File: config.mk
export PLATFORM = ihp-sg13g2
export DESIGN_NAME = mem_dump_engine
export DESIGN_NICKNAME = d
export VERILOG_FILES = /design/src/rtl/mem_dbg_pkg.sv /design/src/rtl/mem_dump_fifo.sv /design/src/rtl/mem_dump_engine.sv
export SDC_FILE = /design/constraint.sdc
export NUM_CORES = 1
export LEC_CHECK = 0
export BUFFER_PORTS_ARGS = -buffer_cell sg13g2_buf_2
export CAP_MARGIN = 30
export CORE_MARGIN = 22
export CORE_UTILIZATION = 52
export CTS_CLUSTER_DIAMETER = 100
export DETAILED_ROUTE_END_ITERATION = 10
export PLACE_DENSITY = 0.88
export SYNTH_ARGS = -nofsm -noshare
export SYNTH_HDL_FRONTEND = slang
export SYNTH_SLANG_ARGS = --single-unit
File: constraint.sdc
create_clock -name clk -period 1.3 [get_ports clk]
set_input_delay 0.065 -clock clk [delete_from_list [all_inputs] [get_ports clk]]
set_output_delay 0.065 -clock clk [all_outputs]
set_load 0.02 [all_outputs]
File: src/rtl/mem_dbg_pkg.sv
// Shared types for the memory dump engine: FSM states, buffer depth and beat layout.
package mem_dbg_pkg;

  localparam int DUMP_REG_WIDTH  = 8;
  localparam int DUMP_MEM_DEPTH  = 2048;
  localparam int DUMP_ADDR_WIDTH = $clog2(DUMP_MEM_DEPTH);
  localparam int DUMP_BUF_DEPTH  = 2;

  typedef enum logic [1:0] {
    IDLE,
    RUN,
    DRAIN,
    FIN
  } dump_state_t;

  typedef struct packed {
    logic [DUMP_ADDR_WIDTH-1:0] addr;
    logic [DUMP_REG_WIDTH-1:0]  data;
  } dump_beat_t;

endpackage

File: src/rtl/mem_dump_fifo.sv
// Two-entry beat buffer between the RAM read return and the debug sink.
// A push on a full buffer is only taken when a pop happens in the same cycle.
module mem_dump_fifo
  import mem_dbg_pkg::*;
(
  input  logic       clk,
  input  logic       reset_n,
  input  logic       push,
  input  dump_beat_t push_beat,
  input  logic       pop,
  output dump_beat_t head,
  output logic [1:0] count
);

  localparam logic [1:0] FULL_COUNT = 2'(DUMP_BUF_DEPTH);

  dump_beat_t entry_q [DUMP_BUF_DEPTH];
  logic       wr_idx_q;
  logic       rd_idx_q;
  logic       do_push;
  logic       do_pop;

  assign do_pop  = pop && (count != 2'd0);
  assign do_push = push && ((count != FULL_COUNT) || do_pop);
  assign head    = entry_q[rd_idx_q];

  // Storage, pointers and occupancy; reset clears contents so the head reads as zero.
  always_ff @(posedge clk) begin
    if (!reset_n) begin
      for (int i = 0; i < DUMP_BUF_DEPTH; i++) begin
        entry_q[i] <= '0;
      end
      wr_idx_q <= 1'b0;
      rd_idx_q <= 1'b0;
      count    <= 2'd0;
    end else begin
      if (do_push) begin
        entry_q[wr_idx_q] <= push_beat;
        wr_idx_q          <= ~wr_idx_q;
      end
      if (do_pop) begin
        rd_idx_q <= ~rd_idx_q;
      end
      count <= count + 2'(do_push) - 2'(do_pop);
    end
  end

endmodule

File: src/rtl/mem_dump_engine.sv
// Walks [start_addr, end_addr) through the RAM's synchronous read port and streams
// (address, data) beats to a valid/ready sink, never holding more than two reads
// outstanding or buffered so backpressure cannot lose data.
module mem_dump_engine
  import mem_dbg_pkg::*;
#(
  parameter int REG_WIDTH  = DUMP_REG_WIDTH,
  parameter int MEM_DEPTH  = DUMP_MEM_DEPTH,
  parameter int ADDR_WIDTH = $clog2(MEM_DEPTH)
) (
  input  logic                  clk,
  input  logic                  reset_n,
  input  logic                  start,
  input  logic [ADDR_WIDTH-1:0] start_addr,
  input  logic [ADDR_WIDTH:0]   end_addr,
  output logic                  busy,
  output logic                  done,
  output logic                  err_range,
  output logic                  mem_rd_en,
  output logic [ADDR_WIDTH-1:0] mem_rd_addr,
  input  logic [REG_WIDTH-1:0]  mem_rd_data,
  output logic                  out_valid,
  input  logic                  out_ready,
  output logic [ADDR_WIDTH-1:0] out_addr,
  output logic [REG_WIDTH-1:0]  out_data
);

  localparam logic [ADDR_WIDTH:0] DEPTH_EXT = (ADDR_WIDTH+1)'(MEM_DEPTH);
  localparam logic [ADDR_WIDTH:0] PTR_ONE   = {{ADDR_WIDTH{1'b0}}, 1'b1};

  dump_state_t           state_q;
  dump_state_t           state_d;
  logic [ADDR_WIDTH:0]   rd_ptr_q;
  logic [ADDR_WIDTH:0]   end_q;
  logic                  inflight_q;
  logic [ADDR_WIDTH-1:0] inflight_addr_q;
  logic                  reject_q;
  logic                  accept;
  logic                  reject;
  logic                  range_ok;
  logic                  pop;
  logic                  room;
  logic [2:0]            occupancy;
  logic [1:0]            fifo_count;
  dump_beat_t            fifo_head;
  dump_beat_t            push_beat;

  // The pointer carries one extra bit so a range ending at MEM_DEPTH terminates without wrapping.
  assign range_ok    = ({1'b0, start_addr} < end_addr) && (end_addr <= DEPTH_EXT);
  assign pop         = out_valid && out_ready;
  assign occupancy   = 3'(fifo_count) + 3'(inflight_q) - 3'(pop);
  assign room        = occupancy < 3'd2;
  assign mem_rd_addr = rd_ptr_q[ADDR_WIDTH-1:0];
  assign push_beat   = '{addr: inflight_addr_q, data: mem_rd_data};
  assign out_valid   = fifo_count != 2'd0;
  assign out_addr    = fifo_head.addr;
  assign out_data    = fifo_head.data;

  // State register.
  always_ff @(posedge clk) begin
    if (!reset_n) begin
      state_q <= IDLE;
    end else begin
      state_q <= state_d;
    end
  end

  // Next state, read strobe and status outputs; a rejected range reports from IDLE one cycle later.
  always_comb begin
    state_d   = state_q;
    mem_rd_en = 1'b0;
    busy      = 1'b0;
    done      = reject_q;
    err_range = reject_q;
    accept    = 1'b0;
    reject    = 1'b0;
    case (state_q)
      IDLE: begin
        if (start) begin
          if (range_ok) begin
            accept  = 1'b1;
            state_d = RUN;
          end else begin
            reject = 1'b1;
          end
        end
      end
      RUN: begin
        busy      = 1'b1;
        mem_rd_en = room;
        if (room && ((rd_ptr_q + PTR_ONE) == end_q)) begin
          state_d = DRAIN;
        end
      end
      DRAIN: begin
        busy = 1'b1;
        if ((fifo_count == 2'd0) && !inflight_q) begin
          state_d = FIN;
        end
      end
      FIN: begin
        done    = 1'b1;
        state_d = IDLE;
      end
      default: state_d = IDLE;
    endcase
  end

  // Read pointer, range end, and tracking of the single read whose data returns next cycle.
  always_ff @(posedge clk) begin
    if (!reset_n) begin
      rd_ptr_q        <= '0;
      end_q           <= '0;
      inflight_q      <= 1'b0;
      inflight_addr_q <= '0;
      reject_q        <= 1'b0;
    end else begin
      reject_q   <= reject;
      inflight_q <= mem_rd_en;
      if (mem_rd_en) begin
        inflight_addr_q <= rd_ptr_q[ADDR_WIDTH-1:0];
        rd_ptr_q        <= rd_ptr_q + PTR_ONE;
      end
      if (accept) begin
        rd_ptr_q <= {1'b0, start_addr};
        end_q    <= end_addr;
      end
    end
  end

  mem_dump_fifo u_fifo (
    .clk       (clk),
    .reset_n   (reset_n),
    .push      (inflight_q),
    .push_beat (push_beat),
    .pop       (pop),
    .head      (fifo_head),
    .count     (fifo_count)
  );

endmodule

Yosys cells after proc, flatten, opt, wreduce, memory -nomap -nowiden
Memories as Yosys holds them, arrays and structs flattened. A register that Yosys moved wholly into a read port is not among the register bits.
Index checks and enable logic that the tools add are counted.

storage, ports and cells
  register bits = 43
  bits in writable memories = 38
  memories kept = 1

memory list
  memory          depth  bits a word  read ports  clocked after memory_dff  write ports  RTL line             RTL
  u_fifo.entry_q  2      19           1           1                         2            mem_dump_fifo.sv:17  dump_beat_t entry_q [DUMP_BUF_DEPTH];

cells by class
  add/subtract/negate cells = 5
  magnitude comparators = 3
  equality and inequality tests = 9
  multiplexer cells = 23
  bitwise logic cells = 3
  reduce and logical (&&, ||, !) cells = 17

operators by type and width
  kind                                                        number
  2-to-1 mux 11 bit                                           2
  2-to-1 mux 19 bit                                           1
  OR reduction 19 bit                                         1
  2-to-1 mux 1 bit                                            15
  adder 12 x 1 -> 12 bit, second input constant               1
  equality test 12 bit                                        1
  <= comparator 12 bit, second input constant                 1
  less-than comparator 11 x 12 -> 1 bit                       1
  != test 2 bit, second input constant                        5
  2-to-1 mux 2 bit                                            4
  case mux 2 bit (4 select lines)                             1
  logical AND 1 bit                                           6
  equality test 2 bit, second input constant                  2
  logical NOT 2 bit                                           2
  AND reduction 4 bit                                         1
  nonzero test 2 bit                                          2
  OR reduction 2 bit                                          2
  adder 2 x 1 -> 3 bit                                        1
  less-than comparator 3 x 2 -> 1 bit, second input constant  1
  inverter 1 bit                                              3
  AND reduction 3 bit                                         1
  subtractor 3 x 1 -> 3 bit                                   1
  adder 2 x 1 -> 2 bit                                        1
  equality test 2 x 1 -> 1 bit, second input constant         1
  3 further kinds                                             3

Logic depth before layout (Yosys ltp)
Gate-level depths: netlist of run 1.

  depth after elaboration = 10
  gate-level depth with buffers = 9
  depth with buffers taken out = 6

Modules after synthesis
From an unflattened synthesis of run 1, not the netlist that was laid out.

unflattened totals
  cells, all modules = 561
  area, all modules = 8422.4 um^2

modules (own cells, without submodules)
  module           times used  cells each  area each (um^2)  seq. area each (um^2)
  mem_dump_engine  1           323         4632.2            1910.6
  mem_dump_fifo    1           238         3790.3            2106.5

Worst setup path before layout of run 1
Ideal clock, no wire load.

  path kind = register -> register
  from = register u_fifo.count[0]
  to = register inflight_addr_q[5]
  library setup time = 122 ps
  arrival = 1087 ps
  data required time = 1178 ps
  path slack = 91 ps
  cell stages (with the launch flop) = 9
  clock period less this slack = 1209 ps
  cells stage by stage = dfrbpq_1 > buf_4 > o21ai_1 > a21oi_2 > buf_2 > nor2_2 > buf_2 > mux2_1 > nor2_1

on the way
  longest elaborated chain between the ends = 5
  elaborated cells on any way between the ends = 6

ends and longest elaborated chain
  element                                                       RTL line                RTL
  start: declaration                                            mem_dump_fifo.sv:12     output logic [1:0] count
  start signal: assignment                                      mem_dump_fifo.sv:44     count <= count + 2'(do_push) - 2'(do_pop);
  branches (longest 2 deep; another with adder 2 x 1 -> 3 bit)  n/a
  subtractor 3 x 1 -> 3 bit *                                   mem_dump_engine.sv:51   assign occupancy = 3'(fifo_count) + 3'(inflight_q) - 3'(pop);
  less-than comparator 3 x 2 -> 1 bit *                         mem_dump_engine.sv:52   assign room = occupancy < 3'd2;
  2-to-1 mux 1 bit *                                            mem_dump_engine.sv:77   case (state_q)
  via mem_rd_en                                                 mem_dump_engine.sv:19   output logic mem_rd_en,
  end signal: assignment                                        mem_dump_engine.sv:121  inflight_addr_q <= rd_ptr_q[ADDR_WIDTH-1:0];
  end: declaration                                              mem_dump_engine.sv:36   logic [ADDR_WIDTH-1:0] inflight_addr_q;

Mark *: on every way through the listed nets, which the timed path passes.
A chain may end at the register's enable or synchronous reset.

Final worst setup path of run 1
  from = register rd_ptr_q[2]
  to = register state_q[1]

on the way
  longest elaborated chain between the ends = 5

ends and longest elaborated chain
  element                               RTL line                RTL
  start: declaration                    mem_dump_engine.sv:33   logic [ADDR_WIDTH:0] rd_ptr_q;
  start signal: assignment              mem_dump_engine.sv:122  rd_ptr_q <= rd_ptr_q + PTR_ONE;
  start signal: assignment              mem_dump_engine.sv:125  rd_ptr_q <= {1'b0, start_addr};
  adder 12 x 1 -> 12 bit                mem_dump_engine.sv:91   if (room && ((rd_ptr_q + PTR_ONE) == end_q)) begin
  equality test 12 bit                  mem_dump_engine.sv:91
  logical AND 1 bit                     mem_dump_engine.sv:91
  != test 2 bit (no source line)        n/a
  AND reduction 4 bit (no source line)  n/a
  end signal: assignment                mem_dump_engine.sv:64   state_q <= state_d;
  end: declaration                      mem_dump_engine.sv:31   dump_state_t state_q;

No other way between the ends.

==> results.ini, run 1 <==
[layout]
utilization=0.7037
synthToLayoutAreaGrowth_pct=31.34
fillCellCount=714
nets=828
diodes=0
drive_above_1_share=0.1776

[worst_hold_path]
holdPathEnd=rd_ptr_q[5]$_SDFFE_PN0P_
min_path_cells=4
min_path_type=input pin to flip-flop
hold_path.startpoint=start_addr[5]

[timing]
rsz0062_at_grt=true
finalHoldViolCount=0
setup_viol=4
fin_crit_sh=1.055
worst_pin_slew_ns=0.2950
timing.fmax_mhz=728.8
finalClockSkew_ns=0.002992
drv_fanout=1
max_slew_margin=0.8824
tns_ns=-0.1597
min_period_ns=1.372
final_max_slew_viol_count=0
setup_slack_ns=-0.07206

[logic_synthesis]
ys.warnings.count=1
syn_inst=545
synth_top_area_frac=0.4708
yosysSeqAreaShare=0.4708
synth_area_leaders=dfrbpq_1 (47%), o21ai_1 (6.5%), mux2_1 (5.5%), nand3_1 (4.5%), a21oi_1 (4.0%)
synth_area_mm2=0.008533
synth-seq-cells=82
yosys.area.top_type=dfrbpq_1
synth_common_cells=dfrbpq_1 (82), o21ai_1 (61), inv_1 (50)
syn_avg_cell_area_um2=15.66
synth.distinct_cells=32
synth_most_common_cell=dfrbpq_1
ys.flop_type=dfrbpq_1

[routing]
routedWlPerCell_um=24.70
metal3_length_um=7970
viasPerCell=5.965
wl_metal2_um=10520
drtIter0Drc=338
vias=4802
first_pass_iters=4
finalWirelength_um=19880
drtAntennaViolNets=0
wl_metal4_um=1351
drc=0

[worst_setup_path]
reg2reg_from=rd_ptr_q[2]$_SDFFE_PN0P_
reg2reg_slack_ns=-0.07
ff2ff_path_depth=8
cp.arrival_ns=1.58
crit_required_ns=1.51
crit_path_end_kind=flip-flop
crit_fanout=5
critical_path_class=flip-flop to flip-flop
reg2reg_to=state_q[1]$_SDFFE_PN0P_
startpoint_type=flip-flop

[global_route]
grt_pass1_vias=4636
overflow=0
grt_first_pass_wirelength_um=29930
grt_max_degree=17
antenna_found_initial=0
grt_usage=0.08924

[clock_tree]
clk_latency_ns=0.34
cts_max_path_buffers=2
cts_buffers=17
clock_sinks=82
cts.root.buffer_cell=buf_4
clkTransAtPathRegs_ns=0.04
cts_tree=done
htreeDepth=4

[pwr]
swShare=0.1846
leakage_nw=373.4
ir_drop_uv=12640
power_per_cell_area_mw_per_mm2=519.1
power.net_switching_mw=1.074
seq_power_share=0.609
power.internal_mw=4.744
power_frac_comb=0.107
p_clk_frac=0.284

[floorplanning]
start_util=0.5358
die_area_mm2=0.02962
die_x_um=172.1
core_mm2=0.01593
num_tap_cells=0
fp.dieH_um=172.1
row_count=33
io_pins=70

[placed_design]
port-buffer-count=69
place_hpwl_um=14720
finalWeightedCongestion=0.5428

[outcome]
outcome=finished, violations left
violations=max-fanout violations, negative setup slack

[job]
max_cap_violations=0

worst max-delay path: stages, from the launching register on:
cell and delay (ns):
dfrbpq_2 0.20, nand3_1 0.14, buf_2 0.13, o21ai_1 0.10, nand4_1 0.13, a221oi_1 0.22, buf_2 0.14, nand4_1 0.12
o21ai_1 0.06
power by group through the flow:
stage / combinational (mW) / sequential (mW) / clock (mW)
2_1_floorplan: 0.352 / 3.56 / 0
3_3_place_gp: 0.484 / 3.57 / 0
3_5_place_dp: 0.503 / 3.58 / 0
4_1_cts: 0.565 / 3.54 / 1.68
5_1_grt: 0.674 / 3.55 / 1.77
6_report: 0.621 / 3.55 / 1.65
how the worst max path moves through the flow:
stage                          startpoint                               to
6_report         rd_ptr_q[2]$_SDFFE_PN0P_          state_q[1]$_SDFFE_PN0P_
5_1_grt          rd_ptr_q[2]$_SDFFE_PN0P_          state_q[1]$_SDFFE_PN0P_
4_1_cts        u_fifo.count[1]$_SDFF_PN0_                        mem_rd_en
3_5_place_dp     rd_ptr_q[2]$_SDFFE_PN0P_          state_q[0]$_SDFFE_PN0P_
3_3_place_gp     rd_ptr_q[2]$_SDFFE_PN0P_          state_q[0]$_SDFFE_PN0P_
2_1_floorplan  u_fifo.count[0]$_SDFF_PN0_  inflight_addr_q[5]$_SDFFE_PN0P_
per-stage QoR:
stage / area [um^2] / setup WS [ns] / power [mW] / hold slack [ns] / std cells
after global routing: 11210 / -0.1531 / 5.991 / 0.03654 / 805
final: 11210 / -0.07206 / 5.818 / 0.04762 / 805
after floorplan: 9121 / 0.09102 / 3.914 / 0.1743 / 626
after detailed placement: 9812 / -0.09910 / 4.080 / 0.2541 / 712
after global placement: 9812 / -0.01382 / 4.058 / 0.2475 / 712
after CTS: 10850 / -0.02780 / 5.788 / 0.02218 / 780
cell usage in the layout, fill, tap and decap left out, types with 7 or more instances in the layout:
| cell type | count |
|---|---|
| buf_2 | 90 |
| tiehi | 82 |
| dfrbpq_1 | 75 |
| buf_1 | 74 |
| inv_1 | 64 |
| o21ai_1 | 61 |
| nand3_1 | 42 |
| a21oi_1 | 37 |
| dlygate4sd3_1 | 28 |
| mux2_1 | 26 |
| nor2_1 | 24 |
| a22oi_1 | 22 |
| buf_8 | 22 |
| nand2b_1 | 19 |
| nand2_1 | 15 |
| nand4_1 | 14 |
| nor2b_1 | 11 |
| xnor2_1 | 10 |
| nor3_1 | 9 |
| nor3_2 | 7 |
| and3_1 | 7 |
| dfrbpq_2 | 7 |
area by class of cell:
cell class              count  area, um^2  area share
repair buffers            203        2025      0.1807
inverters                  50       272.2     0.02428
flip-flops and latches     82        4030      0.3596
clock inverters            14       76.20    0.006799
tie cells                  82       595.1     0.05310
multi-input cells         357        3817      0.3406
clock buffers              17       391.9     0.03497
kinds of logic (layout without fill, tap and decap cells):
group           count (synthesis)  count (layout)  synth area share
flops                          82              82            0.4708
other cells                     1              82         0.0008506
xor+xnor                       16              16           0.02722
buf+inv                       105             284           0.09293
simple gates                  182             182            0.2005
compound gates                133             133            0.1524
mux                            26              26           0.05529
per-layer routing:
layer	vias up	part of all wire	global-route usage
Metal1	2370	-	-
Metal5	-	0.0019	0
Metal2	2194	0.53	0.2377
Metal3	236	0.40	0.1296
Metal4	2	0.068	0.003301
state kept, by name, indices dropped and copies added (netlist names), named ones only:
register / flops
inflight_addr_q: 11
u_fifo.rd_idx_q: 1
state_q: 2
u_fifo.wr_idx_q: 1
end_q: 12
err_range: 1
u_fifo.entry_q: 38
rd_ptr_q: 12
u_fifo.count: 2
inflight_q: 1
repair_timing:
item                                   CTS  global route
setup buffers                            9            26
pin swaps                               10            21
endpoints found under the hold margin   36             1
hold buffers                            28             1
resized for setup                        9            32
setup endpoints to repair               12            29
Note: power is estimated with default switching activity, not from simulation.
==> run 2: changes to the inputs <==
CORE_ASPECT_RATIO = 1.75   (was not set)
==> results.ini, run 2 (same netlist as run 1, synthesis figures left out) <==
[worst_setup_path]
startpoint_type=flip-flop
ff2ff_path_depth=8  ; unchanged
reg2reg_to=state_q[0]$_SDFFE_PN0P_
crit_path_end_kind=flip-flop
reg2reg_slack_ns=-0.08  ; about the same
cp_common_cell=o21ai_1
crit_fanout=5  ; unchanged
crit_required_ns=1.47  ; -0.04 ns
reg2reg_from=rd_ptr_q[1]$_SDFFE_PN0P_
crit_path_max_incr_delay_ns=0.27  ; +0.05 ns
critical_path_class=flip-flop to flip-flop
crit_path_top_delay_cell=a221oi_1
cp.arrival_ns=1.55  ; -0.03 ns
cp_cell_sequence=nand3_1 > buf_1 > buf_2 > nor3_1 > o21ai_1 > a221oi_1 > a21o_1 > o21ai_1

[clock_tree]
htreeDepth=4  ; unchanged
cts_max_path_buffers=2  ; unchanged
clock_sinks=82  ; unchanged
cts_tree=done
cts_buffers=17  ; unchanged
cts.root.buffer_cell=buf_8
clk_latency_ns=0.29  ; -0.05 ns
clkTransAtPathRegs_ns=0.03  ; about the same

[routing]
drtIter0Drc=439  ; +30%
drtAntennaViolNets=0  ; unchanged
viasPerCell=5.916  ; -0.82%
drc=0  ; unchanged
vias=4662  ; -2.9%
routedWlPerCell_um=24.81  ; +0.47%
finalWirelength_um=19550  ; -1.6%
first_pass_iters=5  ; +1

[outcome]
violations=max-fanout violations, negative setup slack
outcome=finished, violations left

[timing]
setup_slack_ns=-0.07927  ; -0.007213 ns
drv_fanout=1  ; unchanged
min_period_ns=1.379  ; +0.007213 ns
worst_pin_slew_ns=0.2461  ; -0.04884 ns
rsz0062_at_grt=true
whs_ns=0.02312  ; -0.02450 ns
setup_viol=9  ; +5
timing.fmax_mhz=725.0  ; -0.52%
final_max_slew_viol_count=0  ; unchanged
max_slew_margin=0.9018  ; +0.01948
tns_ns=-0.2511  ; -0.09134 ns
finalClockSkew_ns=0.004789  ; +0.001798 ns
fin_crit_sh=1.061  ; +0.005548
finalHoldViolCount=0  ; unchanged

[worst_hold_path]
holdPathEnd=rd_ptr_q[2]$_SDFFE_PN0P_
hold_path.startpoint=start_addr[2]
min_path_type=input pin to flip-flop
min_path_cells=3  ; -1

[pwr]
ir_drop_uv=5094  ; -60%
power_per_cell_area_mw_per_mm2=606.5  ; +17%
leakage_nw=379.2  ; +1.6%

[floorplanning]
die_x_um=140.8  ; -18%
io_pins=70  ; unchanged
core_mm2=0.01605  ; +0.75%
fp.dieH_um=213.5  ; +24%
start_util=0.5318  ; -0.003998
die_area_mm2=0.03006  ; +1.5%
row_count=44  ; +33%
num_tap_cells=0  ; unchanged

[placed_design]
port-buffer-count=69  ; unchanged
dp_cells=715  ; +0.42%
place_ws_ns=-0.07490  ; +0.02419 ns
place_hpwl_um=14910  ; +1.3%
dpl_cell_area_mm2=0.009807  ; about the same
finalWeightedCongestion=0.5402  ; -0.48%

[layout]
final_cell_count_no_fill=788  ; -2.1%
design_area_mm2=0.01127  ; +0.58%
final_cell_mix=buf_2 (84), tiehi (82), dfrbpq_1 (77), buf_1 (73), inv_1 (63)
diodes=0  ; unchanged
synthToLayoutAreaGrowth_pct=32.11
largest_register_ffs=38  ; unchanged
fillCellCount=738  ; +3.4%
multiInputGateArea_mm2=0.003772  ; -1.2%
regMostFlops=u_fifo.entry_q
nets=811  ; -2.1%
largestRegisters=u_fifo.entry_q (38), end_q (12), rd_ptr_q (12)
drive_above_1_share=0.1650  ; -0.01267
mostFrequentLayoutCell=buf_2
seqCellArea_mm2=0.004026  ; about the same

[global_route]
antenna_found_initial=0  ; unchanged
grtUsagemetal2=0.2667  ; +0.02907
overflow=0  ; unchanged
grt.busiest_layer=Metal2
globalRoutemetal4Util=0.006847  ; +0.003546
grt_first_pass_wirelength_um=29640  ; -0.99%
grt_usage=0.08912  ; -0.0001187
use_metal3=0.1044  ; -0.02512
grt_max_degree=17  ; unchanged
grt_pass1_vias=4455  ; -3.9%

[job]
max_cap_violations=0  ; unchanged

==> run 2: cell types whose count changed in the layout (fill, tap and decap cells not counted), moves of 3 or more <==
cell	before	now
buf_16	0	16
buf_2	90	84
buf_8	22	4
dlygate4sd3_1	28	22
nor3_1	9	13
nor3_2	7	3
nor4_1	5	8
nor4_2	4	1
==> run 2: what timing repair did <==
item	in CTS	in global routing
setup buffers	8	13
endpoints found under the setup margin	11	61
hold endpoints to repair	30	0
gates resized for setup	14	19
pin swaps	9	5
hold buffers	22	0
==> run 2: critical path: cells and delay by family, from the launching register on <==
family	cells	cell delay, ns
AO/OA/AOI/OAI	4	0.62
flip-flops	1	0.21
buffers and inverters	2	0.19
AND/OR/NAND/NOR	2	0.24
==> run 2: layout make-up <==
cell class                      count  area share
Clock buffer                       17     0.06647
Timing Repair Buffer              186      0.1579
Clock inverter                     14    0.006760
Inverter                           50     0.02430
Tie cell                           82     0.05279
Sequential cell                    82      0.3572
Multi-Input combinational cell    357      0.3346
==> run 2: worst max-delay path by stage <==
stage	start	to	slack, ns	depth (start not counted)
after floorplan	u_fifo.count[0]$_SDFF_PN0_	inflight_addr_q[5]$_SDFFE_PN0P_	0.09	8
after global placement	end_addr[6]	end_q[3]$_SDFFE_PN0P_	-0.04	8
after detailed placement	end_addr[6]	rd_ptr_q[5]$_SDFFE_PN0P_	-0.07	8
after CTS	rd_ptr_q[6]$_SDFFE_PN0P_	state_q[1]$_SDFFE_PN0P_	0.004	7
after global routing	rd_ptr_q[1]$_SDFFE_PN0P_	state_q[1]$_SDFFE_PN0P_	-0.13	7
final	rd_ptr_q[1]$_SDFFE_PN0P_	state_q[0]$_SDFFE_PN0P_	-0.08	8
==> run 2: per-layer routing <==
| layer | vias up | share of wire | wire length, um |
|---|---|---|---|
| Metal5 | - | 0 | 0 |
| Metal4 | 0 | 0.093 | 1824 |
| Metal3 | 247 | 0.33 | 6491 |
| Metal2 | 2081 | 0.57 | 11240 |
| Metal1 | 2334 | - | - |
==> run 2: through the flow <==
step | total power [mW] | utilization
after detailed placement | 4.081 | 0.6111
after global placement | 4.059 | 0.6111
final | 6.837 | 0.7025
after floorplan | 3.914 | -
after global routing | 7.030 | 0.7025
after CTS | 6.848 | 0.6915
==> run 2: report_power, final <==
group          total (mW)  internal [mW]  switching (mW)
Sequential           3.55           3.51          0.0414
Clock                2.70           1.87           0.828
Combinational       0.586          0.254           0.332
==> run 3: changes to the inputs <==
CELL_PAD_IN_SITES_DETAIL_PLACEMENT = 0   (was not set)
CELL_PAD_IN_SITES_GLOBAL_PLACEMENT = 1   (was not set)
CORE_UTILIZATION = 42   (was 52)
PLACE_DENSITY = 0.89   (was 0.88)
==> results.ini, run 3 (same netlist as run 1, synthesis figures left out) <==
[outcome]
outcome=finished, violations left
violations=max-fanout violations, negative setup slack

[timing]
setup_viol=2  ; -7
fin_crit_sh=1.021  ; -0.04040
drv_fanout=1  ; unchanged
min_period_ns=1.327  ; -0.05251 ns
max_slew_margin=0.8980  ; -0.003887
final_max_slew_viol_count=0  ; unchanged
finalClockSkew_ns=0.008711  ; +0.003922 ns
rsz0062_at_grt=true
whs_ns=0.01303  ; -0.01009 ns
worst_pin_slew_ns=0.2559  ; +0.009748 ns
tns_ns=-0.02922  ; +0.2219 ns
finalHoldViolCount=0  ; unchanged
setup_slack_ns=-0.02676  ; +0.05251 ns
timing.fmax_mhz=753.7  ; +4.0%

[floorplanning]
core_mm2=0.01991  ; +24%
die_area_mm2=0.03529  ; +17%
start_util=0.4285  ; -0.1033
die_x_um=151.8  ; +7.8%
fp.dieH_um=232.6  ; +8.9%
num_tap_cells=0  ; unchanged
io_pins=70  ; unchanged
row_count=49  ; +11%

[placed_design]
dp_cells=722  ; +0.98%
dpl_cell_area_mm2=0.009945  ; +1.4%
port-buffer-count=69  ; unchanged
place_hpwl_um=15030  ; +0.83%
place_ws_ns=-0.08883  ; -0.01393 ns
finalWeightedCongestion=0.5406  ; about the same

[layout]
final_cell_mix=buf_2 (84), tiehi (82), buf_1 (78), dfrbpq_1 (77), inv_1 (64)
largestRegisters=u_fifo.entry_q (38), end_q (12), rd_ptr_q (12)
mostFrequentLayoutCell=buf_2
regMostFlops=u_fifo.entry_q
final_cell_count_no_fill=800  ; +1.5%
diodes=0  ; unchanged
utilization=0.5788  ; -0.1237
synthToLayoutAreaGrowth_pct=35.08
largest_register_ffs=38  ; unchanged
design_area_mm2=0.01153  ; +2.3%
nets=823  ; +1.5%
drive_above_1_share=0.1763  ; +0.01128

[pwr]
ir_drop_uv=20520  ; +300%
leakage_nw=588.4  ; +55%
power_per_cell_area_mw_per_mm2=595.0  ; -1.9%
finalPower_mw=6.859  ; +0.32%

[clock_tree]
clk_latency_ns=0.30  ; about the same
cts.root.buffer_cell=buf_8
cts_buffers=17  ; unchanged
clkTransAtPathRegs_ns=0.03  ; about the same
cts_max_path_buffers=2  ; unchanged
htreeDepth=4  ; unchanged
cts_tree=done
clock_sinks=82  ; unchanged

[routing]
drtIter0Drc=298  ; -32%
metal3_length_um=6780  ; +4.5%
drtAntennaViolNets=0  ; unchanged
wl_metal2_um=11080  ; -1.3%
finalWirelength_um=19120  ; -2.2%
vias=4589  ; -1.6%
drc=0  ; unchanged
wl_metal4_um=1250  ; -31%
first_pass_iters=5  ; unchanged
routedWlPerCell_um=23.89  ; -3.7%
viasPerCell=5.736  ; -3.0%

[worst_setup_path]
crit_path_end_kind=flip-flop
cp_cell_sequence=buf_2 > nand2_1 > or2_1 > nor3_2 > buf_2 > a21oi_1 > nand3_1 > and3_1
critical_path_class=flip-flop to flip-flop
crit_family=simple AND/OR/NAND/NOR gates
path_buf_inv=2  ; unchanged
crit_required_ns=1.48  ; about the same
crit_fanout=8  ; +3
crit_path_max_incr_delay_ns=0.19  ; -0.08 ns
crit_path_top_delay_cell=dfrbpq_1
cp.arrival_ns=1.51  ; -0.04 ns
startpoint_type=flip-flop
cp_common_cell=buf_2

[worst_hold_path]
min_path_type=input pin to flip-flop

[global_route]
overflow=0  ; unchanged
grt_pass1_vias=4349  ; -2.4%
grt_first_pass_wirelength_um=28890  ; -2.5%
grt_max_degree=17  ; unchanged
grt_usage=0.07252  ; -0.01660
antenna_found_initial=0  ; unchanged

[job]
max_cap_violations=0  ; unchanged

## run 3: changes by cell type in the layout (fill, tap and decap cells not counted), moves of 4 or more
cell and delta:
nor3_1 -4, buf_8 +9, buf_1 +5, nor3_2 +4
## run 3: worst paths after layout
| kind | endpoint | slack [ns] | start | cells after the start |
|---|---|---|---|---|
| max | rd_ptr_q[5]$_SDFFE_PN0P_ | -0.03 | rd_ptr_q[4]$_SDFFE_PN0P_ | 8 |
| min | rd_ptr_q[9]$_SDFFE_PN0P_ | 0.01 | start_addr[9] | 3 |
| max reg2reg | rd_ptr_q[5]$_SDFFE_PN0P_ | -0.03 | rd_ptr_q[4]$_SDFFE_PN0P_ | 8 |
| min reg2reg | u_fifo.entry_q[1][6]$_SDFFCE_PN0P_ | 0.29 | u_fifo.entry_q[1][6]$_SDFFCE_PN0P_ | 2 |
## run 3: final cells by class
class	instances	area, um^2
clock buffers	17	749.3
repair buffers	198	1996
fillers	1115	8388
clock inverters	14	76.20
tie cells	82	595.1
inverters	50	272.2
multi-input cells	357	3812
flip-flops and latches	82	4026
## run 3: power by group
| group | total, mW | internal [mW] | switching, mW |
|---|---|---|---|
| clock | 2.70 | 1.87 | 0.831 |
| sequential | 3.55 | 3.51 | 0.0382 |
| combinational | 0.608 | 0.276 | 0.332 |
## run 3: metal layers
layer,GRT usage,up-vias,share of wire
Metal5,0,-,0
Metal4,0.009624,0,0.065
Metal1,-,2364,-
Metal2,0.2067,2053,0.58
Metal3,0.09021,172,0.35
## run 3: worst reg2reg max path, stage by stage (launching register included)
cell and delay, ns:
dfrbpq_1 0.19, buf_2 0.13, nand2_1 0.10, or2_1 0.17, nor3_2 0.15, buf_2 0.17, a21oi_1 0.10, nand3_1 0.08
and3_1 0.13
## run 3: what timing repair did
action / 4_1_cts / 5_1_grt
hold endpoints to repair: 28 / 0
endpoints found under the setup margin: 8 / 51
resized for setup: 2 / 41
hold buffers: 21 / 0
pin swaps: 3 / 29
setup buffers: 5 / 24
